This design was run with modified .lib files in place of the original ASAP7 PDK's. Gate delays, capacitances and power were changed (see the excerpt below), so these are not the results of the original ASAP7. The PDK's .lef, .gds and wire RC files are unchanged.

## src/rtl/decode_stage_pricol_pkg.sv

```systemverilog
// decode_stage_pricol_pkg: opcodes, selector encodings, ALU ops and the decode control word.
package decode_stage_pricol_pkg;
  localparam logic [6:0] OPC_LUI    = 7'b0110111;
  localparam logic [6:0] OPC_AUIPC  = 7'b0010111;
  localparam logic [6:0] OPC_JAL    = 7'b1101111;
  localparam logic [6:0] OPC_JALR   = 7'b1100111;
  localparam logic [6:0] OPC_BRANCH = 7'b1100011;
  localparam logic [6:0] OPC_LOAD   = 7'b0000011;
  localparam logic [6:0] OPC_STORE  = 7'b0100011;
  localparam logic [6:0] OPC_OPIMM  = 7'b0010011;
  localparam logic [6:0] OPC_OP     = 7'b0110011;
  localparam logic [6:0] OPC_FENCE  = 7'b0001111;
  localparam logic [6:0] OPC_SYSTEM = 7'b1110011;
  localparam logic [31:0] INSTR_MRET = 32'h30200073;
  typedef enum logic [1:0] {A_RS1, A_PC, A_ZERO} a_sel_e;
  typedef enum logic [2:0] {B_RS2, B_IMMI, B_IMMU, B_IMMS, B_CONST4} b_sel_e;
  typedef enum logic [1:0] {WB_ALU, WB_MEM, WB_CSR} wb_sel_e;
  typedef enum logic [4:0] {
    ALU_ADD, ALU_SUB, ALU_SLL, ALU_SLT, ALU_SLTU, ALU_XOR, ALU_SRL, ALU_SRA, ALU_OR, ALU_AND,
    ALU_MUL, ALU_MULH, ALU_MULHSU, ALU_MULHU, ALU_DIV, ALU_DIVU, ALU_REM, ALU_REMU
  } alu_op_e;
  typedef struct packed {
    a_sel_e      a_sel;
    b_sel_e      b_sel;
    alu_op_e     alu_op;
    logic [2:0]  csr_op;
    logic        csr_we;
    logic        mem_req;
    logic        mem_we;
    logic [2:0]  mem_size;
    logic        gpr_we;
    wb_sel_e     wb_sel;
    logic        illegal_instr;
    logic        branch;
    logic        jal;
    logic        jalr;
    logic        mret;
  } decode_ctrl_t;
  localparam int CTRL_W = $bits(decode_ctrl_t);
  // alt selects SUB/SRA; callers only raise it where the encoding allows
  function automatic alu_op_e alu_from_f3(input logic [2:0] f3, input logic alt);
    case (f3)
      3'd0:    return alt ? ALU_SUB : ALU_ADD;
      3'd1:    return ALU_SLL;
      3'd2:    return ALU_SLT;
      3'd3:    return ALU_SLTU;
      3'd4:    return ALU_XOR;
      3'd5:    return alt ? ALU_SRA : ALU_SRL;
      3'd6:    return ALU_OR;
      default: return ALU_AND;
    endcase
  endfunction
endpackage

```

## src/rtl/decode_stage_pricol_if.sv

```systemverilog
// decode_stage_pricol_if: fetch-side and execute-side handshakes of the decode stage.
interface decode_stage_pricol_if #(parameter int DEPTH = 4, parameter int XLEN = 32);
  import decode_stage_pricol_pkg::*;
  logic                         flush_i;
  logic                         in_valid_i;
  logic                         in_ready_o;
  logic [31:0]                  instr_i;
  logic [XLEN-1:0]              pc_i;
  logic                         out_valid_o;
  logic                         out_ready_i;
  logic [CTRL_W-1:0]            ctrl_o;
  logic [31:0]                  instr_o;
  logic [XLEN-1:0]              pc_o;
  logic [$clog2(DEPTH+1)-1:0]   fill_o;
  modport slave (
    input  flush_i, in_valid_i, instr_i, pc_i, out_ready_i,
    output in_ready_o, out_valid_o, ctrl_o, instr_o, pc_o, fill_o
  );
  modport master (
    output flush_i, in_valid_i, instr_i, pc_i, out_ready_i,
    input  in_ready_o, out_valid_o, ctrl_o, instr_o, pc_o, fill_o
  );
endinterface

```

## src/rtl/decode_stage_pricol_comb.sv

```systemverilog
// decode_comb_pricol: combinational RV32I+Zicsr+MRET decoder; DECODE_STAGE_RV32M_EN adds RV32M.
module decode_comb_pricol
  import decode_stage_pricol_pkg::*;
(
  input  logic [31:0]  i_instr,
  output decode_ctrl_t o_ctrl
);
  logic [6:0] w_opc, w_f7;
  logic [2:0] w_f3;
  logic       w_legal;
  assign w_opc = i_instr[6:0];
  assign w_f3  = i_instr[14:12];
  assign w_f7  = i_instr[31:25];
  always_comb begin
    o_ctrl  = '0;
    w_legal = 1'b0;
    case (w_opc)
      OPC_LUI: begin
        o_ctrl.a_sel  = A_ZERO;
        o_ctrl.b_sel  = B_IMMU;
        o_ctrl.gpr_we = 1'b1;
        w_legal       = 1'b1;
      end
      OPC_AUIPC: begin
        o_ctrl.a_sel  = A_PC;
        o_ctrl.b_sel  = B_IMMU;
        o_ctrl.gpr_we = 1'b1;
        w_legal       = 1'b1;
      end
      OPC_JAL, OPC_JALR: begin
        o_ctrl.a_sel  = A_PC;
        o_ctrl.b_sel  = B_CONST4;
        o_ctrl.gpr_we = 1'b1;
        o_ctrl.jal    = w_opc == OPC_JAL;
        o_ctrl.jalr   = w_opc == OPC_JALR;
        w_legal       = w_opc == OPC_JAL || w_f3 == 3'd0;
      end
      OPC_BRANCH: begin
        o_ctrl.alu_op = ALU_SUB;
        o_ctrl.branch = 1'b1;
        w_legal       = w_f3[2:1] != 2'b01;
      end
      OPC_LOAD: begin
        o_ctrl.b_sel    = B_IMMI;
        o_ctrl.mem_req  = 1'b1;
        o_ctrl.mem_size = w_f3;
        o_ctrl.gpr_we   = 1'b1;
        o_ctrl.wb_sel   = WB_MEM;
        w_legal         = w_f3[1:0] != 2'b11 && w_f3 != 3'b110;
      end
      OPC_STORE: begin
        o_ctrl.b_sel    = B_IMMS;
        o_ctrl.mem_req  = 1'b1;
        o_ctrl.mem_we   = 1'b1;
        o_ctrl.mem_size = w_f3;
        w_legal         = w_f3 < 3'd3;
      end
      OPC_OPIMM: begin
        o_ctrl.b_sel  = B_IMMI;
        o_ctrl.alu_op = alu_from_f3(w_f3, w_f3 == 3'd5 && w_f7[5]);
        o_ctrl.gpr_we = 1'b1;
        w_legal       = w_f3 == 3'd1 ? w_f7 == 7'd0 :
                        w_f3 == 3'd5 ? (w_f7 == 7'd0 || w_f7 == 7'b0100000) : 1'b1;
      end
      OPC_OP: begin
        o_ctrl.alu_op = alu_from_f3(w_f3, w_f7[5]);
        o_ctrl.gpr_we = 1'b1;
        w_legal       = w_f7 == 7'd0 || (w_f7 == 7'b0100000 && (w_f3 == 3'd0 || w_f3 == 3'd5));
`ifdef DECODE_STAGE_RV32M_EN
        if (w_f7 == 7'b0000001) begin
          o_ctrl.alu_op = alu_op_e'(5'(ALU_MUL) + 5'(w_f3));
          w_legal       = 1'b1;
        end
`endif
      end
      OPC_FENCE: w_legal = w_f3 == 3'd0;
      OPC_SYSTEM: begin
        if (w_f3 == 3'd0) begin
          o_ctrl.mret = i_instr == INSTR_MRET;
          w_legal     = i_instr == INSTR_MRET;
        end else begin
          // CSRRS/CSRRC with rs1/uimm of zero are pure reads
          o_ctrl.csr_op = w_f3;
          o_ctrl.csr_we = !(w_f3[1] && i_instr[19:15] == 5'd0);
          o_ctrl.gpr_we = 1'b1;
          o_ctrl.wb_sel = WB_CSR;
          w_legal       = w_f3 != 3'd4;
        end
      end
      default: ;
    endcase
    if (!w_legal) begin
      o_ctrl               = '0;
      o_ctrl.illegal_instr = 1'b1;
    end
  end
endmodule

```

## src/rtl/decode_stage_pricol.sv

```systemverilog
// decode_stage_pricol: queued decode stage (FIFO + registered control word); RV32M via DECODE_STAGE_RV32M_EN.
module decode_stage_pricol
  import decode_stage_pricol_pkg::*;
#(
  parameter int DEPTH = 4,
  parameter int XLEN  = 32
) (
  input logic clk_i,
  input logic rst_i,
  decode_stage_pricol_if.slave bus
);
  localparam int AW = $clog2(DEPTH);
  localparam int FW = $clog2(DEPTH + 1);
  logic [31:0]     r_mem_instr [DEPTH];
  logic [XLEN-1:0] r_mem_pc    [DEPTH];
  logic [AW-1:0]   r_wp, r_rp;
  logic [FW-1:0]   r_fill;
  logic            r_valid;
  decode_ctrl_t    r_ctrl, w_head_ctrl;
  logic [31:0]     r_instr;
  logic [XLEN-1:0] r_pc;
  logic            w_ready, w_push, w_load;
  assign w_ready = r_fill < FW'(DEPTH);
  assign w_push  = bus.in_valid_i & w_ready & !bus.flush_i;
  assign w_load  = r_fill != '0 & (!r_valid | bus.out_ready_i) & !bus.flush_i;
  assign bus.in_ready_o  = w_ready;
  assign bus.out_valid_o = r_valid;
  assign bus.ctrl_o      = r_ctrl;
  assign bus.instr_o     = r_instr;
  assign bus.pc_o        = r_pc;
  assign bus.fill_o      = r_fill;
  decode_comb_pricol u_dec (
    .i_instr (r_mem_instr[r_rp]),
    .o_ctrl  (w_head_ctrl)
  );
  always_ff @(posedge clk_i) begin
    if (w_push) begin
      r_mem_instr[r_wp] <= bus.instr_i;
      r_mem_pc[r_wp]    <= bus.pc_i;
    end
  end
  always_ff @(posedge clk_i or posedge rst_i) begin
    if (rst_i) begin
      r_wp    <= '0;
      r_rp    <= '0;
      r_fill  <= '0;
      r_valid <= 1'b0;
      r_ctrl  <= '0;
      r_instr <= '0;
      r_pc    <= '0;
    end else if (bus.flush_i) begin
      r_wp    <= '0;
      r_rp    <= '0;
      r_fill  <= '0;
      r_valid <= 1'b0;
    end else begin
      if (w_push) r_wp <= r_wp + AW'(1);
      if (w_load) begin
        r_rp    <= r_rp + AW'(1);
        r_ctrl  <= w_head_ctrl;
        r_instr <= r_mem_instr[r_rp];
        r_pc    <= r_mem_pc[r_rp];
      end
      r_valid <= w_load | (r_valid & !bus.out_ready_i);
      r_fill  <= r_fill + FW'(w_push) - FW'(w_load);
    end
  end
endmodule

```

## src/flat_wrapper.sv

```systemverilog
// flat-port wrapper written by rule: the top's interface ports become plain ports
module decode_stage_pricol_flat import decode_stage_pricol_pkg::*;
#(
  parameter int DEPTH = 4,
  parameter int XLEN  = 32
)
  (clk_i, rst_i, bus_flush_i, bus_in_valid_i, bus_instr_i, bus_pc_i, bus_out_ready_i, bus_in_ready_o, bus_out_valid_o, bus_ctrl_o, bus_instr_o, bus_pc_o, bus_fill_o);
  decode_stage_pricol_if #(.DEPTH(DEPTH), .XLEN(XLEN)) bus_i ();
  input logic clk_i;
  input logic rst_i;
  input wire logic [$bits(bus_i.flush_i)-1:0] bus_flush_i;
  input wire logic [$bits(bus_i.in_valid_i)-1:0] bus_in_valid_i;
  input wire logic [$bits(bus_i.instr_i)-1:0] bus_instr_i;
  input wire logic [$bits(bus_i.pc_i)-1:0] bus_pc_i;
  input wire logic [$bits(bus_i.out_ready_i)-1:0] bus_out_ready_i;
  output wire logic [$bits(bus_i.in_ready_o)-1:0] bus_in_ready_o;
  output wire logic [$bits(bus_i.out_valid_o)-1:0] bus_out_valid_o;
  output wire logic [$bits(bus_i.ctrl_o)-1:0] bus_ctrl_o;
  output wire logic [$bits(bus_i.instr_o)-1:0] bus_instr_o;
  output wire logic [$bits(bus_i.pc_o)-1:0] bus_pc_o;
  output wire logic [$bits(bus_i.fill_o)-1:0] bus_fill_o;
  assign bus_i.flush_i = bus_flush_i;
  assign bus_i.in_valid_i = bus_in_valid_i;
  assign bus_i.instr_i = bus_instr_i;
  assign bus_i.pc_i = bus_pc_i;
  assign bus_i.out_ready_i = bus_out_ready_i;
  assign bus_in_ready_o = bus_i.in_ready_o;
  assign bus_out_valid_o = bus_i.out_valid_o;
  assign bus_ctrl_o = bus_i.ctrl_o;
  assign bus_instr_o = bus_i.instr_o;
  assign bus_pc_o = bus_i.pc_o;
  assign bus_fill_o = bus_i.fill_o;
  decode_stage_pricol #(.DEPTH(DEPTH), .XLEN(XLEN)) u_core (.clk_i(clk_i), .rst_i(rst_i), .bus(bus_i));
endmodule
```

## config.mk

```make
export PLATFORM = asap7
export DESIGN_NAME = decode_stage_pricol_flat
export DESIGN_NICKNAME = d
export VERILOG_FILES = /design/src/rtl/decode_stage_pricol_pkg.sv /design/src/rtl/decode_stage_pricol_if.sv /design/src/rtl/decode_stage_pricol_comb.sv /design/src/rtl/decode_stage_pricol.sv /design/src/flat_wrapper.sv
export SDC_FILE = /design/constraint.sdc
export NUM_CORES = 1
export LEC_CHECK = 0
export BUFFER_PORTS_ARGS = -buffer_cell BUFx2_ASAP7_75t_R
export CORE_UTILIZATION = 50
export CORNER = TC
export DETAILED_ROUTE_END_ITERATION = 6
export PLACE_DENSITY = 0.73
export SLEW_MARGIN = 20
export SYNTH_ARGS = -nofsm -noshare
export SYNTH_HDL_FRONTEND = slang
export SYNTH_HIERARCHICAL = 1
export SYNTH_MINIMUM_KEEP_SIZE = 0
export SYNTH_SLANG_ARGS = --single-unit
export TC_NLDM_LIB_FILES = /design/modified/asap7sc7p5t_AO_RVT_TT_nldm_211120.lib /design/modified/asap7sc7p5t_INVBUF_RVT_TT_nldm_220122.lib /design/modified/asap7sc7p5t_OA_RVT_TT_nldm_211120.lib /design/modified/asap7sc7p5t_SIMPLE_RVT_TT_nldm_211120.lib /design/modified/asap7sc7p5t_SEQ_RVT_TT_nldm_220123.lib
```

## constraint.sdc

```tcl
# times in ps, capacitances in fF
create_clock -name clk_i -period 680 [get_ports clk_i]
set_input_delay 34 -clock clk_i [delete_from_list [all_inputs] [get_ports clk_i]]
set_output_delay 34 -clock clk_i [all_outputs]
set_load 2 [all_outputs]
```

## asap7_excerpts/config.mk

```make
# Excerpt of asap7/config.mk
# The design's config.mk overrides what is set with ?=.
export DONT_USE_CELLS          = *x1p*_ASAP7* *xp*_ASAP7*
export DONT_USE_CELLS          += SDF* ICG*
export PLACE_DENSITY ?= 0.60
export MIN_ROUTING_LAYER       ?= M2
export MIN_CLK_ROUTING_LAYER   ?= M4
export MAX_ROUTING_LAYER       ?= M7
```

## asap7_excerpts/tech.lef

```lef
# Excerpt of asap7/lef/asap7_tech_1x_201209.lef
LAYER M2
  TYPE ROUTING ;
  DIRECTION HORIZONTAL ;
  WIDTH 0.018 ;
  PITCH 0.045 0.036 ;
END M2
LAYER M3
  TYPE ROUTING ;
  DIRECTION VERTICAL ;
  PITCH 0.036 ;
  WIDTH 0.018 ;
END M3
LAYER M4
  TYPE ROUTING ;
  DIRECTION HORIZONTAL ;
  PITCH 0.048 ;
  WIDTH 0.024 ;
END M4
LAYER M5
  TYPE ROUTING ;
  DIRECTION VERTICAL ;
  PITCH 0.048 ;
  WIDTH 0.024 ;
END M5
LAYER M6
  TYPE ROUTING ;
  DIRECTION HORIZONTAL ;
  PITCH 0.064 ;
  WIDTH 0.032 ;
END M6
LAYER M7
  TYPE ROUTING ;
  DIRECTION VERTICAL ;
  PITCH 0.064 ;
  WIDTH 0.032 ;
  TYPE ROUTING ;
  DIRECTION VERTICAL ;
END M7
# Excerpt of asap7/lef/asap7sc7p5t_28_R_1x_220121a.lef
SITE asap7sc7p5t
  CLASS CORE ;
  SIZE 0.054 BY 0.270 ;
END asap7sc7p5t
```

## asap7_excerpts/setRC.tcl

```tcl
# Excerpt of asap7/setRC.tcl
# Resistance in kohm and capacitance in fF, per um of wire. Final timing uses extracted values instead.
set_layer_rc -layer M2 -resistance 4.62311E-02 -capacitance 1.84542E-01
set_layer_rc -layer M3 -resistance 3.63251E-02 -capacitance 1.53955E-01
set_layer_rc -layer M4 -resistance 2.03083E-02 -capacitance 1.89434E-01
set_layer_rc -layer M5 -resistance 1.93005E-02 -capacitance 1.71593E-01
set_layer_rc -layer M6 -resistance 1.18619E-02 -capacitance 1.76146E-01
set_layer_rc -layer M7 -resistance 1.25311E-02 -capacitance 1.47030E-01
set_wire_rc -signal -resistance 3.23151E-02 -capacitance 1.73323E-01
set_wire_rc -clock -resistance 5.13971E-02 -capacitance 1.44549E-01
```

## asap7_excerpts/modified/cells.lib

```liberty
/* modified .lib (not the original values) */
/* An excerpt, not the whole library; the values are the modified ones that the flow read. Cells:
   for some kinds of gate, the type with the most instances after synthesis (run 1). Some cells of
   the worst setup path after synthesis (run 1) are included. Some of that path's arcs have their
   delay table, with only the index points near the path's slews and loads. Where several tables fit
   an arc's edges, the slowest sets its delay; tables that set no delay on this path are left out.
   Further tables are examples, with their first few index points only. All files have the units and
   conditions of the first. Other cells, attributes and tables are omitted. */
/* /design/modified/asap7sc7p5t_AO_RVT_TT_nldm_211120.lib (modified) */
library (asap7sc7p5t_AO_RVT_TT_nldm_211120) {
  delay_model : table_lookup;
  capacitive_load_unit (1,ff);
  leakage_power_unit : "1pW";
  time_unit : "1ps";
  voltage_unit : "1V";
  input_threshold_pct_fall : 50;
  input_threshold_pct_rise : 50;
  nom_voltage : 0.7;
  output_threshold_pct_fall : 50;
  output_threshold_pct_rise : 50;
  slew_lower_threshold_pct_fall : 10;
  slew_lower_threshold_pct_rise : 10;
  slew_upper_threshold_pct_fall : 90;
  slew_upper_threshold_pct_rise : 90;
  lu_table_template (delay_template_7x7_x1) {
    variable_1 : input_net_transition;
    variable_2 : total_output_net_capacitance;
  }
  power_lut_template (power_template_7x7_x1) {
    variable_1 : input_transition_time;
    variable_2 : total_output_net_capacitance;
  }
  cell (AO21x1_ASAP7_75t_R) {
    area : 0.08748;
    pin (Y) {
      direction : output;
      function : "(A1 * A2) + (B)";
      timing () {
        related_pin : "B";
        timing_sense : positive_unate;
        timing_type : combinational;
        when : "(!A1 * A2)";
        cell_fall (delay_template_7x7_x1) {
          index_1 ("5, 10, 20");
          index_2 ("2.88, 5.76, 11.52");
          values ( \
            "21.8459, 29.0999, 43.1909", \
            "22.78, 30.0383, 44.1332", \
            "24.6906, 31.9543, 46.0532" \
          );
        }
      }
    }
    pin (A1) {
      direction : input;
      capacitance : 0.628308;
    }
    pin (A2) {
      direction : input;
      capacitance : 0.644123;
    }
    pin (B) {
      direction : input;
      capacitance : 0.644933;
    }
  }
  cell (AO21x2_ASAP7_75t_R) {
    area : 0.10206;
    leakage_power () {
      value : 112.472;
    }
    pin (Y) {
      direction : output;
      function : "(A1 * A2) + (B)";
      internal_power () {
        related_pin : "B";
        when : "(!A1 * !A2)";
        rise_power (power_template_7x7_x1) {
          index_1 ("5, 10");
          index_2 ("1.44, 2.88, 5.76");
          values ( \
            "0.261945, 0.274986, 0.286663", \
            "0.256359, 0.268789, 0.281013" \
          );
        }
      }
    }
    pin (A1) {
      direction : input;
      capacitance : 0.628663;
    }
    pin (A2) {
      direction : input;
      capacitance : 0.646134;
    }
    pin (B) {
      direction : input;
      capacitance : 0.646864;
    }
  }
}
/* /design/modified/asap7sc7p5t_INVBUF_RVT_TT_nldm_220122.lib (modified) */
library (asap7sc7p5t_INVBUF_RVT_TT_nldm_211120) {
  lu_table_template (delay_template_7x7_x1) {
    variable_1 : input_net_transition;
    variable_2 : total_output_net_capacitance;
  }
  cell (BUFx2_ASAP7_75t_R) {
    area : 0.0729;
    leakage_power () {
      value : 106.412;
    }
    pin (Y) {
      direction : output;
      function : "A";
    }
    pin (A) {
      direction : input;
      capacitance : 0.603735;
    }
  }
  cell (BUFx6f_ASAP7_75t_R) {
    area : 0.1458;
    pin (Y) {
      direction : output;
      function : "A";
      timing () {
        related_pin : "A";
        timing_sense : positive_unate;
        timing_type : combinational;
        cell_fall (delay_template_7x7_x1) {
          index_1 ("10, 20, 40");
          index_2 ("2.88, 5.76, 11.52, 23.04");
          values ( \
            "17.5089, 19.7368, 23.4666, 30.1208", \
            "21.0478, 23.2441, 26.9742, 33.6127", \
            "27.001, 29.3063, 33.166, 39.8589" \
          );
        }
      }
    }
    pin (A) {
      direction : input;
      capacitance : 1.35924;
    }
  }
  cell (INVx1_ASAP7_75t_R) {
    area : 0.04374;
    leakage_power () {
      value : 42.9734;
    }
    pin (Y) {
      direction : output;
      function : "!A";
      timing () {
        related_pin : "A";
        timing_sense : negative_unate;
        timing_type : combinational;
        cell_fall (delay_template_7x7_x1) {
          index_1 ("10, 20, 40");
          index_2 ("0.72, 1.44");
          values ( \
            "4.55068, 5.99416", \
            "5.9626, 7.89084", \
            "7.82871, 10.5153" \
          );
        }
      }
    }
    pin (A) {
      direction : input;
      capacitance : 0.638526;
    }
  }
}
/* /design/modified/asap7sc7p5t_OA_RVT_TT_nldm_211120.lib (modified) */
library (asap7sc7p5t_OA_RVT_TT_nldm_211120) {
  lu_table_template (delay_template_7x7_x1) {
    variable_1 : input_net_transition;
    variable_2 : total_output_net_capacitance;
  }
  cell (OA211x2_ASAP7_75t_R) {
    area : 0.11664;
    pin (Y) {
      direction : output;
      function : "(A1 * B * C) + (A2 * B * C)";
      timing () {
        related_pin : "C";
        timing_sense : positive_unate;
        timing_type : combinational;
        when : "(A1 * A2 * B)";
        cell_fall (delay_template_7x7_x1) {
          index_1 ("5, 10, 20, 40");
          index_2 ("1.44, 2.88");
          values ( \
            "21.8334, 24.2258", \
            "22.8023, 25.2086", \
            "24.8414, 27.2451", \
            "29.3667, 31.7668" \
          );
        }
      }
    }
    pin (A1) {
      direction : input;
      capacitance : 0.527139;
    }
    pin (A2) {
      direction : input;
      capacitance : 0.558261;
    }
    pin (B) {
      direction : input;
      capacitance : 0.425317;
    }
    pin (C) {
      direction : input;
      capacitance : 0.43681;
    }
  }
  cell (OA21x2_ASAP7_75t_R) {
    area : 0.10206;
    leakage_power () {
      value : 156.483;
    }
    pin (Y) {
      direction : output;
      function : "(A1 * B) + (A2 * B)";
    }
    pin (A1) {
      direction : input;
      capacitance : 0.599059;
    }
    pin (A2) {
      direction : input;
      capacitance : 0.631682;
    }
    pin (B) {
      direction : input;
      capacitance : 0.618466;
    }
  }
}
/* /design/modified/asap7sc7p5t_SIMPLE_RVT_TT_nldm_211120.lib (modified) */
library (asap7sc7p5t_SIMPLE_RVT_TT_nldm_211120) {
  lu_table_template (delay_template_7x7_x1) {
    variable_1 : input_net_transition;
    variable_2 : total_output_net_capacitance;
  }
  power_lut_template (power_template_7x7_x1) {
    variable_1 : input_transition_time;
    variable_2 : total_output_net_capacitance;
  }
  cell (AND3x1_ASAP7_75t_R) {
    area : 0.08748;
    leakage_power () {
      value : 104.79;
    }
    pin (Y) {
      direction : output;
      function : "(A * B * C)";
      timing () {
        related_pin : "A";
        timing_sense : positive_unate;
        timing_type : combinational;
        cell_rise (delay_template_7x7_x1) {
          index_1 ("5, 10, 20");
          index_2 ("0.72, 1.44, 2.88");
          values ( \
            "17.3035, 20.2916, 25.4018", \
            "18.3272, 21.3527, 26.4042", \
            "20.5914, 23.5299, 28.6312" \
          );
        }
      }
    }
    pin (A) {
      direction : input;
      capacitance : 0.636935;
    }
    pin (B) {
      direction : input;
      capacitance : 0.597256;
    }
    pin (C) {
      direction : input;
      capacitance : 0.596473;
    }
  }
  cell (FAx1_ASAP7_75t_R) {
    area : 0.20412;
    leakage_power () {
      value : 163.386;
    }
    pin (CON) {
      direction : output;
      function : "(!A * !B) + (!A * !CI) + (!B * !CI)";
      timing () {
        related_pin : "A";
        timing_sense : negative_unate;
        timing_type : combinational;
        cell_rise (delay_template_7x7_x1) {
          index_1 ("5, 10");
          index_2 ("0.72, 1.44, 2.88");
          values ( \
            "19.235, 24.8775, 36.1008", \
            "20.8372, 26.5336, 37.7432" \
          );
        }
      }
    }
    pin (SN) {
      direction : output;
      function : "(A * B * !CI) + (A * !B * CI) + (!A * B * CI) + (!A * !B * !CI)";
    }
    pin (A) {
      direction : input;
      capacitance : 1.79042;
    }
    pin (B) {
      direction : input;
      capacitance : 1.95678;
    }
    pin (CI) {
      direction : input;
      capacitance : 1.46457;
    }
  }
  cell (NAND2x1_ASAP7_75t_R) {
    area : 0.08748;
    leakage_power () {
      value : 125.905;
    }
    pin (Y) {
      direction : output;
      function : "(!A) + (!B)";
    }
    pin (A) {
      direction : input;
      capacitance : 1.0892;
    }
    pin (B) {
      direction : input;
      capacitance : 1.08936;
    }
  }
  cell (NAND3x2_ASAP7_75t_R) {
    area : 0.2916;
    pin (Y) {
      direction : output;
      function : "(!A) + (!B) + (!C)";
      timing () {
        related_pin : "B";
        timing_sense : negative_unate;
        timing_type : combinational;
        cell_rise (delay_template_7x7_x1) {
          index_1 ("10, 20, 40");
          index_2 ("5.76, 11.52");
          values ( \
            "16.2816, 24.4635", \
            "18.7708, 26.9342", \
            "23.9945, 32.1678" \
          );
        }
      }
    }
    pin (A) {
      direction : input;
      capacitance : 2.90822;
    }
    pin (B) {
      direction : input;
      capacitance : 2.84281;
    }
    pin (C) {
      direction : input;
      capacitance : 2.62314;
    }
  }
  cell (NOR2x1_ASAP7_75t_R) {
    area : 0.08748;
    leakage_power () {
      value : 84.5247;
    }
    pin (Y) {
      direction : output;
      function : "(!A * !B)";
      timing () {
        related_pin : "A";
        timing_sense : negative_unate;
        timing_type : combinational;
        cell_rise (delay_template_7x7_x1) {
          index_1 ("5, 10, 20");
          index_2 ("0.72, 1.44, 2.88");
          values ( \
            "8.54645, 11.13, 16.2197", \
            "9.93105, 12.535, 17.6512", \
            "12.1294, 15.0269, 20.1705" \
          );
        }
      }
      internal_power () {
        related_pin : "B";
        rise_power (power_template_7x7_x1) {
          index_1 ("5, 10");
          index_2 ("0.72, 1.44");
          values ( \
            "0.380895, 0.38836", \
            "0.368819, 0.380306" \
          );
        }
      }
    }
    pin (A) {
      direction : input;
      capacitance : 0.831129;
    }
    pin (B) {
      direction : input;
      capacitance : 0.844259;
    }
  }
  cell (OR2x2_ASAP7_75t_R) {
    area : 0.08748;
    leakage_power () {
      value : 174.216;
    }
    pin (Y) {
      direction : output;
      function : "(A) + (B)";
      timing () {
        related_pin : "A";
        timing_sense : positive_unate;
        timing_type : combinational;
        cell_rise (delay_template_7x7_x1) {
          index_1 ("5, 10");
          index_2 ("1.44, 2.88");
          values ( \
            "11.9617, 14.1428", \
            "13.1022, 15.2936" \
          );
        }
      }
    }
    pin (A) {
      direction : input;
      capacitance : 0.435777;
    }
    pin (B) {
      direction : input;
      capacitance : 0.447857;
    }
  }
  cell (TIEHIx1_ASAP7_75t_R) {
    area : 0.04374;
    leakage_power () {
      value : 0.929443;
    }
    pin (H) {
      direction : output;
      function : "1";
    }
  }
  cell (XNOR2x2_ASAP7_75t_R) {
    area : 0.16038;
    leakage_power () {
      value : 267.287;
    }
    pin (Y) {
      direction : output;
      function : "(A * B) + (!A * !B)";
    }
    pin (A) {
      direction : input;
      capacitance : 1.03101;
    }
    pin (B) {
      direction : input;
      capacitance : 0.996769;
    }
  }
  cell (XOR2x1_ASAP7_75t_R) {
    area : 0.17496;
    pin (Y) {
      direction : output;
      function : "(A * !B) + (!A * B)";
      timing () {
        related_pin : "A";
        timing_sense : positive_unate;
        timing_type : combinational;
        when : "!B";
        cell_fall (delay_template_7x7_x1) {
          index_1 ("10, 20, 40");
          index_2 ("0.72, 1.44");
          values ( \
            "21.4109, 23.1906", \
            "23.6833, 25.4753", \
            "27.8353, 29.6284" \
          );
        }
      }
    }
    pin (A) {
      direction : input;
      capacitance : 1.61014;
    }
    pin (B) {
      direction : input;
      capacitance : 1.61393;
    }
  }
}
/* /design/modified/asap7sc7p5t_SEQ_RVT_TT_nldm_220123.lib (modified) */
library (asap7sc7p5t_SEQ_RVT_TT_nldm_220123) {
  lu_table_template (delay_template_7x7) {
    variable_1 : input_net_transition;
    variable_2 : total_output_net_capacitance;
  }
  power_lut_template (passive_power_template_7x1) {
    variable_1 : input_transition_time;
  }
  cell (DFFASRHQNx1_ASAP7_75t_R) {
    area : 0.37908;
    pin (QN) {
      direction : output;
      function : "IQN";
      timing () {
        related_pin : "CLK";
        timing_sense : non_unate;
        timing_type : rising_edge;
        cell_rise (delay_template_7x7) {
          index_1 ("5, 10, 20");
          index_2 ("1.44, 2.88, 5.76");
          values ( \
            "33.8836, 39.001, 47.4652", \
            "34.9174, 40.0382, 48.503", \
            "36.941, 42.0563, 50.5182" \
          );
        }
      }
    }
    pin (CLK) {
      direction : input;
      capacitance : 0.402722;
    }
    pin (D) {
      direction : input;
      capacitance : 0.488661;
    }
    pin (RESETN) {
      direction : input;
      capacitance : 0.643617;
    }
    pin (SETN) {
      direction : input;
      capacitance : 0.939122;
    }
    ff (IQN,IQNN) {
      clear : "!SETN";
      clocked_on : "CLK";
      next_state : "!D";
      preset : "!RESETN";
    }
  }
  cell (DFFHQNx1_ASAP7_75t_R) {
    area : 0.2916;
    leakage_power () {
      value : 225.142;
    }
    pin (QN) {
      direction : output;
      function : "IQN";
    }
    pin (CLK) {
      direction : input;
      capacitance : 0.41302;
      internal_power () {
        when : "(!D * !QN)";
        fall_power (passive_power_template_7x1) {
          index_1 ("5, 10");
          values ( \
            "0.723035, 0.71871" \
          );
        }
      }
    }
    pin (D) {
      direction : input;
      capacitance : 0.486175;
    }
    ff (IQN,IQNN) {
      clocked_on : "CLK";
      next_state : "!D";
    }
  }
}
```

# results with the modified .lib
=== Yosys cells after proc, flatten, opt, wreduce, memory -nomap -nowiden ===
Memories as Yosys holds them, arrays and structs flattened. A register that Yosys moved wholly into a read port is not among the register bits.
Cells that the tools add are included.

* Register bits after elaboration: 67
* Bits in writable memories: 256
* Output and inout port bits: 96
* Word-level logic and storage cells: 118
* Memories kept: 2

* $add $sub $neg: 4
* $lt $le $gt $ge: 2
* Equal/unequal tests: 23
* Mux-type cells: 34
* Bitwise logic cells: 8
* Reductions and logical operators: 25

{| class="wikitable"
|+ Memories
! memory !! depth !! bits a word !! read ports !! clocked after memory_dff !! wr ports !! RTL line !! text
|-
| u_core.r_mem_instr || 4 || 32 || 1 || 0 || 1 || decode_stage_pricol.sv:14 || <nowiki>logic [31:0] r_mem_instr [DEPTH];</nowiki>
|-
| u_core.r_mem_pc || 4 || 32 || 1 || 1 || 1 || decode_stage_pricol.sv:15 || <nowiki>logic [XLEN-1:0] r_mem_pc [DEPTH];</nowiki>
|}

{| class="wikitable"
|+ Operators with widths
! kind !! count
|-
| 4-bit case mux with 7 select lines || 2
|-
| 32-bit by 30-bit equality test with 1-bit output, second input constant || 1
|-
| 7-bit by 6-bit equality test with 1-bit output, second input constant || 4
|-
| 7-bit equality test, second input constant || 4
|-
| 27-bit two-way mux || 1
|-
| 1-bit two-way mux || 15
|-
| 7-bit by 5-bit equality test with 1-bit output, second input constant || 2
|-
| 3-bit case mux with 4 select lines || 1
|-
| 4-bit case mux with 3 select lines || 1
|-
| 2-bit two-way mux || 5
|-
| 3-bit equality test, second input constant || 3
|-
| 3-bit two-way mux || 3
|-
| 1-bit case mux with 9 select lines || 1
|-
| 4-bit two-way mux || 2
|-
| 2-bit case mux with 2 select lines || 2
|-
| 2-bit OR reduction || 4
|-
| 7-bit by 2-bit equality test with 1-bit output, second input constant || 1
|-
| 7-bit by 4-bit equality test with 1-bit output, second input constant || 1
|-
| 7-bit logical NOT || 1
|-
| 7-bit OR reduction || 1
|-
| 3-bit by 2-bit equality test with 1-bit output, second input constant || 2
|-
| 3-bit inequality test, second input constant || 2
|-
| 1-bit AND || 5
|-
| 5-bit logical NOT || 1
|-
| 19 further kinds || 31
|}

=== Depth between registers and ports, before layout ===
Gate-level depths: netlist (run 1).
An unclocked memory read counts as a cell.

* Depth after elaboration: 7
* Gate-level depth with buffers: 14

=== Modules after synthesis ===
The synthesis (run 1) kept the hierarchy.

{| class="wikitable"
|+ Modules (own cells, without submodules)
! module !! times used !! cells each !! area each (µm²) !! seq. area each (µm²)
|-
| decode_stage_pricol || 1 || 1685 || 235.788 || 112.179
|-
| decode_comb_pricol || 1 || 100 || 10.308 || 0.000
|}

=== Worst setup path after synthesis (run 1) ===
No wires, ideal clock.

* Path kind: register -> register
* Start point: reg u_core.r_rp[1]
* End point: reg u_core.r_ctrl, in the netlist u_core/bus.ctrl_o[16]
* Setup time: 10.9 ps
* Arrival: 301.5 ps
* Required time: 669.1 ps
* Slack: 367.6 ps
* Cell stages (with the launch flop): 14
* Path buffers: 3
* Period minus slack after synthesis: 312.4 ps
* Cells stage by stage: DFFASRHQNx1 -> INVx1 -> BUFx2 -> BUFx2 -> OA211x2 -> AO21x1 -> BUFx6f -> XOR2x1 -> OA21x2 -> OR4x2 -> NAND3x2 -> OA211x2 -> OR2x2 -> OA21x2

{| class="wikitable"
|+ RTL lines
! what !! RTL line !! text
|-
| start: declaration || decode_stage_pricol.sv:16 || <nowiki>logic [AW-1:0] r_wp, r_rp;</nowiki>
|-
| start signal: assignment || decode_stage_pricol.sv:59 || <nowiki>r_rp <= r_rp + AW'(1);</nowiki>
|-
| end signal: assignment || decode_stage_pricol.sv:60 || <nowiki>r_ctrl <= w_head_ctrl;</nowiki>
|-
| end: declaration || decode_stage_pricol.sv:19 || <nowiki>decode_ctrl_t r_ctrl, w_head_ctrl;</nowiki>
|}

=== The excerpt's cells in the synthesized netlist (run 1) ===
{| class="wikitable"
|+ Cells by type
! library cell !! count !! area of all instances (µm²)
|-
| NOR2x1 || 263 || 23.007
|-
| DFFHQNx1 || 256 || 74.650
|-
| AO21x2 || 225 || 22.964
|-
| INVx1 || 207 || 9.054
|-
| NAND2x1 || 135 || 11.810
|-
| OA21x2 || 104 || 10.614
|-
| DFFASRHQNx1 || 99 || 37.529
|-
| OA211x2 || 98 || 11.431
|-
| AO21x1 || 69 || 6.036
|-
| OR2x2 || 61 || 5.336
|-
| BUFx2 || 39 || 2.843
|-
| BUFx6f || 14 || 2.041
|-
| AND3x1 || 11 || 0.962
|-
| XNOR2x2 || 3 || 0.481
|-
| NAND3x2 || 1 || 0.292
|-
| FAx1 || 1 || 0.204
|-
| XOR2x1 || 1 || 0.175
|-
| TIEHIx1 || 1 || 0.044
|-
| types not in the excerpt (27) || 197 || 26.623
|-
| total || 1785 || 246.096
|}

=== Worst setup path after synthesis (run 1), arc by arc ===
No wires, ideal clock.

* Path kind: register -> register
* Launch clock arrival: 0.0 ps

{| class="wikitable"
|+ Arc by arc
! library cell !! pins !! edges !! slew at the input (ps) !! fanout !! load capacitance (fF) !! arc delay (ps)
|-
| DFFASRHQNx1 || CLK to QN || rise to rise || 0.0 || 3 || 1.85 || 34.3
|-
| INVx1 || A to Y || rise to fall || 18.0 || 2 || 1.21 || 6.9
|-
| BUFx2 || A to Y || fall to fall || 7.5 || 10 || 5.16 || 26.3
|-
| BUFx2 || A to Y || fall to fall || 21.5 || 10 || 4.28 || 29.5
|-
| OA211x2 || C to Y || fall to fall || 18.8 || 1 || 0.64 || 23.3
|-
| AO21x1 || B to Y || fall to fall || 7.6 || 5 || 4.32 || 26.0
|-
| BUFx6f || A to Y || fall to fall || 24.8 || 10 || 7.04 || 25.5
|-
| XOR2x1 || A to Y || fall to fall || 12.9 || 1 || 0.63 || 21.9
|-
| OA21x2 || A2 to Y || fall to fall || 9.8 || 1 || 0.49 || 13.4
|-
| OR4x2 || D to Y || fall to fall || 4.8 || 3 || 5.18 || 35.8
|-
| NAND3x2 || B to Y || fall to rise || 19.6 || 8 || 5.96 || 18.9
|-
| OA211x2 || A2 to Y || rise to rise || 28.3 || 1 || 0.43 || 17.4
|-
| OR2x2 || A to Y || rise to rise || 5.9 || 1 || 0.62 || 10.9
|-
| OA21x2 || B to Y || rise to rise || 5.0 || 1 || 0.49 || 11.4
|}

* Arrival: 301.5 ps
* Required time: 669.1 ps
* Slack: 367.6 ps

# results with the modified .lib
==> reports/metrics.cfg, run 1 <==
[routing]
drt_iter0_markers=405
wl_m4_um=378
drc_errors=0
routed_wl_mm=4.66
dr_total_vias=15800
via_per_inst=6.93
antenna_left=0
first_pass_iters=4
wl_m3_mm=2.16
wl_per_cell_um=2.05
wl_m2_mm=1.98

[layout]
post-route-util_pct=55.6
mostFrequentLayoutCells=BUFx2 (310), NOR2x1 (263), DFFHQNx1 (256)
area_delta_synth_final_pct=9.33
drive_above_1_share_pct=41.2
num_antenna_cells=0
final_common_cell=BUFx2
final_net_count=2170

[setup_path]
crit_required_ps=753
critPathArrivalTime_ps=486
crit_fanout=98
path_class=reg2reg
endpoint_kind=flip-flop
rrSetupSlack_ps=268
startpoint_type=flip-flop

[synth]
synth_seq_area_share_pct=45.6
yosysWarnings=34
yosys_most_used_dff=DFFHQNx1
async_flop_share_pct=27.9
avgSynthCellArea_sq_um=0.138
synth_cell_type_count=45
syn-cell-area_sq_um=246
synth_cells=1785
synth_seq_cells=355

[place]
place.gp.congestion=0.569
preCtsSetupSlack_ps=307
place_hpwl_mm=2.94
port_buffers=164

[global_route]
track_usage_pct=9.46
grt_pass1_vias=14500
grt_max_degree=166
grt_overflow=0
grt_pass1_wl_mm=7.37

[timing]
finalSetupTns_ps=0
finalClockSkew_ps=10.3
timing.final.ws_setup_ps=268
post-route-min-period_ps=412
maxSlewViolCount=0
setup_viol=0
period_share_pct=60.7
tightest_slew_ps=250
hold_viol_final=0
hold_slack_ps=3.54
max_slew_margin_pct=21.8
max_freq_mhz=2420
rsz0062_at_grt=false

[clocking]
cts-root-buf=BUFx8
cts_made_buffers=18
cts_tree=built
clkSinkCount=355
insertion_delay_ps=92
clk_pin_slew_ps=17
cts.htree.levels=1
cts_max_path_buffers=3
cts_resized=0

[floorplan]
ios=165
coreArea_sq_um=484
rows=81
start_util_pct=50.8
die_h_um=24.2
die_area_sq_um=585
die_w_um=24.2

[pwr]
ir_worst_vdd_uv=5220
finalPower_uw=4120
p_per_area_nw_per_um2=15300
p_leak_uw=0.193

[run_status]
outcome=finished, final reports clean

[run]
drv_cap=0

[worst_hold_path]
hold_path.class=in2async

## synth_stat cells, types with 4 or more instances
master,number,area [sq um]
BUFx4f,23,2.68
AND2x2,9,0.787
DFFHQNx1,256,74.6
AND5x1,6,0.700
OA211x2,98,11.4
OR2x2,61,5.34
OR3x1,42,3.67
INVx1,207,9.05
DFFASRHQNx1,99,37.5
BUFx2,39,2.84
NAND2x1,135,11.8
BUFx3,14,1.22
AND3x1,11,0.962
AO21x2,225,23.0
AO21x1,69,6.04
BUFx12f,33,8.66
NOR2x1,263,23.0
OA21x2,104,10.6
AND4x1,4,0.408
OAI21x1,34,3.97
OR4x1,5,0.510
AND5x2,4,1.17
BUFx6f,14,2.04
## sequential cells by signal, indices dropped and copies added, names as in the netlist
| register | flops |
|---|---|
| u_core/bus.fill_o | 3 |
| u_core/r_rp | 2 |
| u_core/r_mem_instr | 128 |
| u_core/bus.out_valid_o | 1 |
| u_core/r_wp | 2 |
| u_core/r_mem_pc | 128 |
| u_core/bus.pc_o | 32 |
| u_core/bus.ctrl_o | 27 |
| u_core/bus.instr_o | 32 |
## routing by layer
| layer | global-route usage [%] | vias up | part of all wire [%] |
|---|---|---|---|
| M1 | - | 6315 | - |
| M2 | 23.7 | 8617 | 42 |
| M3 | 18.5 | 723 | 46 |
| M4 | 2.06 | 107 | 8.1 |
| M5 | 2.08 | 2 | 3.1 |
| M6 | 0 | 0 | 0 |
| M7 | 0 | - | 0 |
## worst paths after layout
kind                                       start                     end  cells past startpoint
setup / recovery                  u_core/r_rp[0]   u_core/bus.ctrl_o[17]                     12
hold / removal                             rst_i     u_core/bus.pc_o[25]                      4
setup reg to reg                  u_core/r_rp[0]   u_core/bus.ctrl_o[17]                     12
hold reg to reg            u_core/bus.ctrl_o[21]   u_core/bus.ctrl_o[21]                      2
max in group asynchronous                  rst_i  u_core/bus.instr_o[18]                      5
min in group clk_i                   bus_pc_i[4]   u_core/r_mem_pc[3][4]                      4
## worst max-delay path: stages, from the launching register on
cell,delay (ps)
DFFASRHQNx1,41
BUFx10,49
BUFx24,50
OR2x2,25
OAI21x1,6
AO21x1,31
INVx1,17
AND5x1,44
AO22x1,22
OR4x1,25
OA22x2,18
OR2x2,11
OA21x2,12
## cell families (layout without fill, tap and decap cells)
family | Yosys count | count (layout) | share of synthesized area, %
buffers and inverters | 332 | 561 | 10.8
XOR/XNOR | 4 | 4 | 0.267
adder cells (fa/ha/maj) | 2 | 2 | 0.136
AND/OR/NAND/NOR | 553 | 553 | 20.4
flip-flops | 355 | 355 | 45.6
other | 2 | 100 | 0.0355
AO/OA/AOI/OAI | 537 | 537 | 22.8
## where the power goes
part / total (uW) / internal, uW / switching, uW
registers: 1690 / 1480 / 209
clock network: 547 / 347 / 199
logic: 1880 / 1230 / 650
total: 4120 / 3060 / 1060
## stage by stage
step	cell area, sq um	std cells
global route	269	2274
CTS	269	2273
global placement	251	2097
detailed placement	251	2097
finish	269	2274
floorplan	250	1883
## cell type report
class / count / area (sq um)
Multi-Input combinational cell: 1096 / 107
Tap cell: 162 / 4.72
Timing Repair Buffer: 320 / 24.3
Clock buffer: 24 / 6.44
Sequential cell: 355 / 112
Inverter: 209 / 9.21
Tie cell: 100 / 4.37
Fill cell: 2523 / 215
Clock inverter: 8 / 0.627
## repair_timing
item / in CTS / in global routing
setup buffers: 0 / 0
endpoints found under the hold margin: 301 / 0
hold buffers: 144 / 0
Power figures use the tool's default switching activity.
==> inputs of run 2 (changes only) <==
Settings changed: PLACE_DENSITY 0.73 to 0.75.
Clock period 680 ps to 340 ps, I/O delays scaled along.
# results with the modified .lib
==> reports/metrics.cfg, run 2 (synthesis gave the netlist of run 1 again) <==
[setup_path]
path_class=reg2reg  ; unchanged
startpoint_type=flip-flop  ; unchanged
endpoint_kind=flip-flop  ; unchanged
cpPeakStageDelay_ps=47  ; was 50 ps
critPathArrivalTime_ps=404  ; was 486 ps
crit_fanout=46  ; was 98
path_cells=BUFx10, OR2x2, OAI21x1, AO21x1, AND2x4, AND5x1, AO22x1, OR4x1, OA211x2, OR2x2, OA21x2  ; was BUFx10, BUFx24, OR2x2, OAI21x1, AO21x1, INVx1, AND5x1, AO22x1, OR4x1, OA22x2, OR2x2, OA21x2
cp_top_family=simple AND/OR/NAND/NOR gates  ; was buffers and inverters
slowest_stage=DFFASRHQNx1  ; was BUFx24
crit_buf_inv=1  ; was 3
crit_required_ps=414  ; was 753 ps
cp_common_cell=OR2x2  ; unchanged

[timing]
hold_viol_final=1  ; was 0
post-route-min-period_ps=330  ; was 412 ps
finalClockSkew_ps=9.98  ; was 10.3 ps
maxSlewViolCount=0  ; unchanged
finalSetupTns_ps=0  ; unchanged
rsz0062_at_grt=false  ; unchanged
setup_viol=0  ; unchanged
tightest_slew_ps=208  ; was 250 ps
hold_slack_ps=-0.594  ; was 3.54 ps
max_freq_mhz=3030  ; was 2420 MHz
max_slew_margin_pct=34.9  ; was 21.8%
period_share_pct=97.0  ; was 60.7%

[pwr]
p_per_area_nw_per_um2=30200  ; was 15300 nW/um^2
p_leak_uw=0.204  ; was 0.193 uW
ir_worst_vdd_uv=10800  ; was 5220 uV

[clocking]
cts_made_buffers=18  ; unchanged
clkSinkCount=355  ; unchanged
cts-root-buf=BUFx8  ; unchanged
cts_max_path_buffers=3  ; unchanged
cts_tree=built  ; unchanged
insertion_delay_ps=92  ; about the same
cts_setup_buffers=0  ; unchanged
clk_pin_slew_ps=18  ; was 17 ps
cts.htree.levels=1  ; unchanged

[worst_hold_path]
hold_path.class=in2async  ; unchanged

[place]
place.gp.congestion=0.566  ; was 0.569
post_dp_cell_area_sq_um=254  ; was 251 sq um
port_buffers=164  ; unchanged
place_hpwl_mm=3.12  ; was 2.94 mm
numPlacedInstances=2119  ; was 2097

[routing]
routed_wl_mm=4.89  ; was 4.66 mm
wl_per_cell_um=2.02  ; was 2.05 um
dr_total_vias=16700  ; was 15800
wl_m2_mm=2.03  ; was 1.98 mm
wl_m4_um=418  ; was 378 um
via_per_inst=6.88  ; was 6.93
antenna_left=0  ; unchanged
drt_iter0_markers=340  ; was 405
wl_m3_mm=2.31  ; was 2.16 mm
first_pass_iters=4  ; unchanged
drc_errors=0  ; unchanged

[layout]
final_net_count=2317  ; was 2170
final_common_cell=BUFx2  ; unchanged
regArea_sq_um=112  ; unchanged
drive_above_1_share_pct=45.1  ; was 41.2%
design_area_sq_um=281  ; was 269 sq um
mostFrequentLayoutCells=BUFx2 (439), NOR2x1 (263), DFFHQNx1 (256)  ; was BUFx2 (310), NOR2x1 (263), DFFHQNx1 (256)
fillers=2457  ; was 2523
area_delta_synth_final_pct=14.1  ; was 9.33%
multi_input_area_sq_um=107  ; unchanged
num_antenna_cells=0  ; unchanged
reg_top3=u_core/r_mem_instr x128, u_core/r_mem_pc x128  ; unchanged
finalNonFillerCells=2421  ; was 2274
post-route-util_pct=58.0  ; was 55.6%

[run_status]
violations=negative hold slack
outcome=complete, but fails checks  ; was finished, final reports clean

[global_route]
track_usage_pct=9.97  ; was 9.46%
grt_max_degree=95  ; was 166
grt_pass1_vias=15500  ; was 14500
grt_overflow=0  ; unchanged
grt_pass1_wl_mm=7.81  ; was 7.37 mm

[floorplan]
coreArea_sq_um=484  ; unchanged
die_area_sq_um=585  ; unchanged
die_h_um=24.2  ; unchanged
rows=81  ; unchanged
die_w_um=24.2  ; unchanged
start_util_pct=50.8  ; unchanged
ios=165  ; unchanged

[run]
drv_cap=0  ; unchanged

[run 2: cell types whose count changed in the layout (fill, tap and decap cells not counted), moves of 2 or more]
cell    delta
BUFx4f     +2
INVx2      -2
BUFx2    +129
BUFx6f    +13
BUFx8      +2
BUFx3      +6
[run 2: power by group]
group / internal (uW) / switching, uW
Sequential: 2960 / 426
Combinational: 2660 / 1360
Clock: 686 / 398
Total: 6310 / 2180
[run 2: per-layer routing]
layer | part of all wire (%) | up-vias | GRT usage, %
M7 | 0 | - | 0
M6 | 0 | 0 | 0
M5 | 2.8 | 0 | 1.78
M4 | 8.6 | 111 | 1.83
M3 | 47 | 890 | 19.9
M2 | 41 | 9054 | 25.3
M1 | - | 6609 | -
[run 2: worst paths after layout]
| kind | start | to | slack [ps] | depth (start not counted) |
|---|---|---|---|---|
| max in group asynchronous | rst_i | u_core/bus.instr_o[15] | 236 | 5 |
| hold / removal | rst_i | u_core/bus.ctrl_o[0] | -0.6 | 4 |
| min in group clk_i | bus_pc_i[4] | u_core/r_mem_pc[1][4] | 4 | 5 |
| hold reg to reg | u_core/bus.pc_o[16] | u_core/bus.pc_o[16] | 41 | 2 |
| setup / recovery | u_core/r_rp[0] | u_core/bus.ctrl_o[16] | 10 | 11 |
| setup reg to reg | u_core/r_rp[0] | u_core/bus.ctrl_o[16] | 10 | 11 |
[run 2: final cells by class]
cell class	instances	area share, %
tie	100	1.56
inverter	209	3.28
tap	162	1.68
multi-input combinational	1096	38.2
clock inverter	5	0.249
clock buffer	27	2.31
timing repair buffer	467	12.8
sequential	355	39.9
[run 2: worst register-to-register path, stage delays in order, from the launching register on]
cell and delay (ps):
DFFASRHQNx1 47, BUFx10 36, OR2x2 42, OAI21x1 4, AO21x1 27, AND2x4 24
AND5x1 43, AO22x1 21, OR4x1 25, OA211x2 21, OR2x2 11, OA21x2 12
[run 2: through the flow]
stage,hold WS [ps],power [uW],worst slack (ps)
2_1_floorplan,16.8,6800,27.6
3_3_place_gp,41.1,7150,27.3
3_5_place_dp,41.1,7180,22.6
4_1_cts,0.0882,8490,13.3
5_1_grt,0.655,8710,2.03
6_report,-0.594,8490,10.1
[run 2: what timing repair did]
item | CTS | global route
endpoints found under the setup margin | 0 | 1
hold buffers | 270 | 0
endpoints found under the hold margin | 314 | 0
gates resized for setup | 0 | 3
==> inputs of run 3 (changes only) <==
Settings changed: CORE_MARGIN from default to 1.5, CTS_CLUSTER_SIZE from default to 28.
# results with the modified .lib
==> reports/metrics.cfg, run 3 (synthesis gave the netlist of run 1 again) <==
[clocking]
cts_resized=0  ; unchanged
cts_made_buffers=18  ; unchanged
cts_max_path_buffers=3  ; unchanged
postCtsHoldBufs=273  ; was 270
clk_pin_slew_ps=19  ; was 18 ps
cts.htree.levels=1  ; unchanged
clkSinkCount=355  ; unchanged
insertion_delay_ps=90  ; was 92 ps
cts_setup_buffers=0  ; unchanged
cts_tree=built  ; unchanged
cts-root-buf=BUFx8  ; unchanged

[timing]
hold_slack_ps=-1.20  ; was -0.594 ps
period_share_pct=97.6  ; was 97.0%
post-route-min-period_ps=332  ; was 330 ps
finalSetupTns_ps=0  ; unchanged
setup_viol=0  ; unchanged
hold_viol_final=1  ; unchanged
max_slew_margin_pct=21.7  ; was 34.9%
max_freq_mhz=3010  ; was 3030 MHz
rsz0062_at_grt=false  ; unchanged
timing.final.ws_setup_ps=8.28  ; was 10.1 ps
maxSlewViolCount=0  ; unchanged
finalClockSkew_ps=8.87  ; was 9.98 ps
tightest_slew_ps=251  ; was 208 ps

[floorplan]
die_area_sq_um=634  ; was 585 sq um
rows=81  ; unchanged
die_h_um=25.2  ; was 24.2 um
die_w_um=25.2  ; was 24.2 um
ios=165  ; unchanged
start_util_pct=50.8  ; unchanged
coreArea_sq_um=484  ; unchanged

[layout]
design_area_sq_um=280  ; was 281 sq um
post-route-util_pct=57.8  ; was 58.0%
drive_above_1_share_pct=45.1  ; unchanged
final_common_cell=BUFx2  ; unchanged
area_delta_synth_final_pct=13.7  ; was 14.1%
num_antenna_cells=0  ; unchanged
reg_top3=u_core/r_mem_instr x128, u_core/r_mem_pc x128  ; unchanged
mostFrequentLayoutCells=BUFx2 (445), NOR2x1 (263), DFFHQNx1 (256)  ; was BUFx2 (439), NOR2x1 (263), DFFHQNx1 (256)
final_net_count=2317  ; unchanged

[routing]
via_per_inst=6.87  ; was 6.88
drt_iter0_markers=348  ; was 340
wl_per_cell_um=2.06  ; was 2.02 um
antenna_left=0  ; unchanged
routed_wl_mm=4.99  ; was 4.89 mm
drc_errors=0  ; unchanged
dr_total_vias=16600  ; was 16700
first_pass_iters=5  ; was 4

[global_route]
grt_max_degree=129  ; was 95
grt_overflow=0  ; unchanged
track_usage_pct=9.24  ; was 9.97%
grt_pass1_wl_mm=7.90  ; was 7.81 mm
grt_pass1_vias=15500  ; about the same

[place]
place_hpwl_mm=3.18  ; was 3.12 mm
place.gp.congestion=0.543  ; was 0.566
post_dp_cell_area_sq_um=253  ; was 254 sq um
preCtsSetupSlack_ps=23.9  ; was 22.6 ps
port_buffers=164  ; unchanged

[run_status]
outcome=complete, but fails checks  ; unchanged
violations=negative hold slack  ; unchanged

[pwr]
p_per_area_nw_per_um2=30200  ; about the same
p_leak_uw=0.201  ; was 0.204 uW
seq_power_share_pct=40.1  ; was 39.9%
ir_worst_vdd_uv=9790  ; was 10800 uV
comb_power_share_pct=47.4  ; was 47.3%
clockPowerShare_pct=12.5  ; was 12.8%
p_int_uw=6270  ; was 6310 uW
power.switching_uw=2180  ; about the same
switching_share_pct=25.8  ; was 25.7%

[setup_path]
r2r_start=u_core/r_rp[0]  ; unchanged
rrSetupSlack_ps=8  ; was 10 ps
endpoint_kind=flip-flop  ; unchanged
path_class=reg2reg  ; unchanged
critPathArrivalTime_ps=408  ; was 404 ps
startpoint_type=flip-flop  ; unchanged
r2r_cells=11  ; unchanged
crit_fanout=50  ; was 46
crit_required_ps=416  ; was 414 ps
rr_endpoint=u_core/bus.ctrl_o[16]  ; unchanged

[worst_hold_path]
hold_path.class=in2async  ; unchanged

[run]
drv_cap=0  ; unchanged

run 3: cell count changes in the layout (fill, tap and decap cells not counted), sizes merged:
| cell | previous run | this run |
|---|---|---|
| BUF | 494 | 495 |
| INV | 213 | 212 |
run 3: worst max-delay path by stage:
stage                            end      startpoint
5_1_grt        u_core/bus.ctrl_o[16]  u_core/r_rp[0]
6_report       u_core/bus.ctrl_o[16]  u_core/r_rp[0]
3_3_place_gp   u_core/bus.ctrl_o[16]  u_core/r_rp[0]
4_1_cts        u_core/bus.ctrl_o[16]  u_core/r_rp[0]
2_1_floorplan  u_core/bus.ctrl_o[16]  u_core/r_rp[1]
3_5_place_dp   u_core/bus.ctrl_o[16]  u_core/r_rp[0]
run 3: metrics by stage:
stage                     hold slack (ps)  instances  power [uW]
final                               -1.20       2421        8450
after global routing                 1.15       2421        8670
after CTS                           0.329       2421        8440
after detailed placement             41.0       2116        7160
after global placement               41.2       2116        7130
after floorplan                      16.8       1883        6800
run 3: layout make-up:
type                    instances  area, sq um
repair buffers                467         35.2
multi-input cells            1096          107
clock inverters                 4        0.583
fillers                      2429          204
tie cells                     100         4.37
flip-flops and latches        355          112
clock buffers                  28         6.36
inverters                     209         9.21
well taps                     162         4.72
run 3: worst max-delay path, cell delays in order, from the launching register on:
cell and delay (ps):
DFFASRHQNx1 45, BUFx6f 42, NAND2x1 10, OA211x2 21, AO21x1 31, INVx1 18, AND5x1 44, AO22x1 21
OR4x1 25, OA211x2 20, OR2x2 11, OA21x2 12
run 3: routing by layer:
metal / track usage [%] / vias up / routed length (um)
M3: 19.2 / 893 / 2400
M7: 0 / - / 0
M5: 1.50 / 0 / 129
M6: 0 / 0 / 0
M1: - / 6609 / -
M4: 1.67 / 122 / 425
M2: 22.7 / 9004 / 2030
run 3: power by group through the flow:
stage | registers, uW | clock network (uW) | logic (uW)
final | 3390 | 1060 | 4000
after global routing | 3420 | 1100 | 4150
after CTS | 3390 | 1060 | 3990
after detailed placement | 3440 | 0 | 3720
after global placement | 3440 | 0 | 3690
after floorplan | 3400 | 0 | 3410
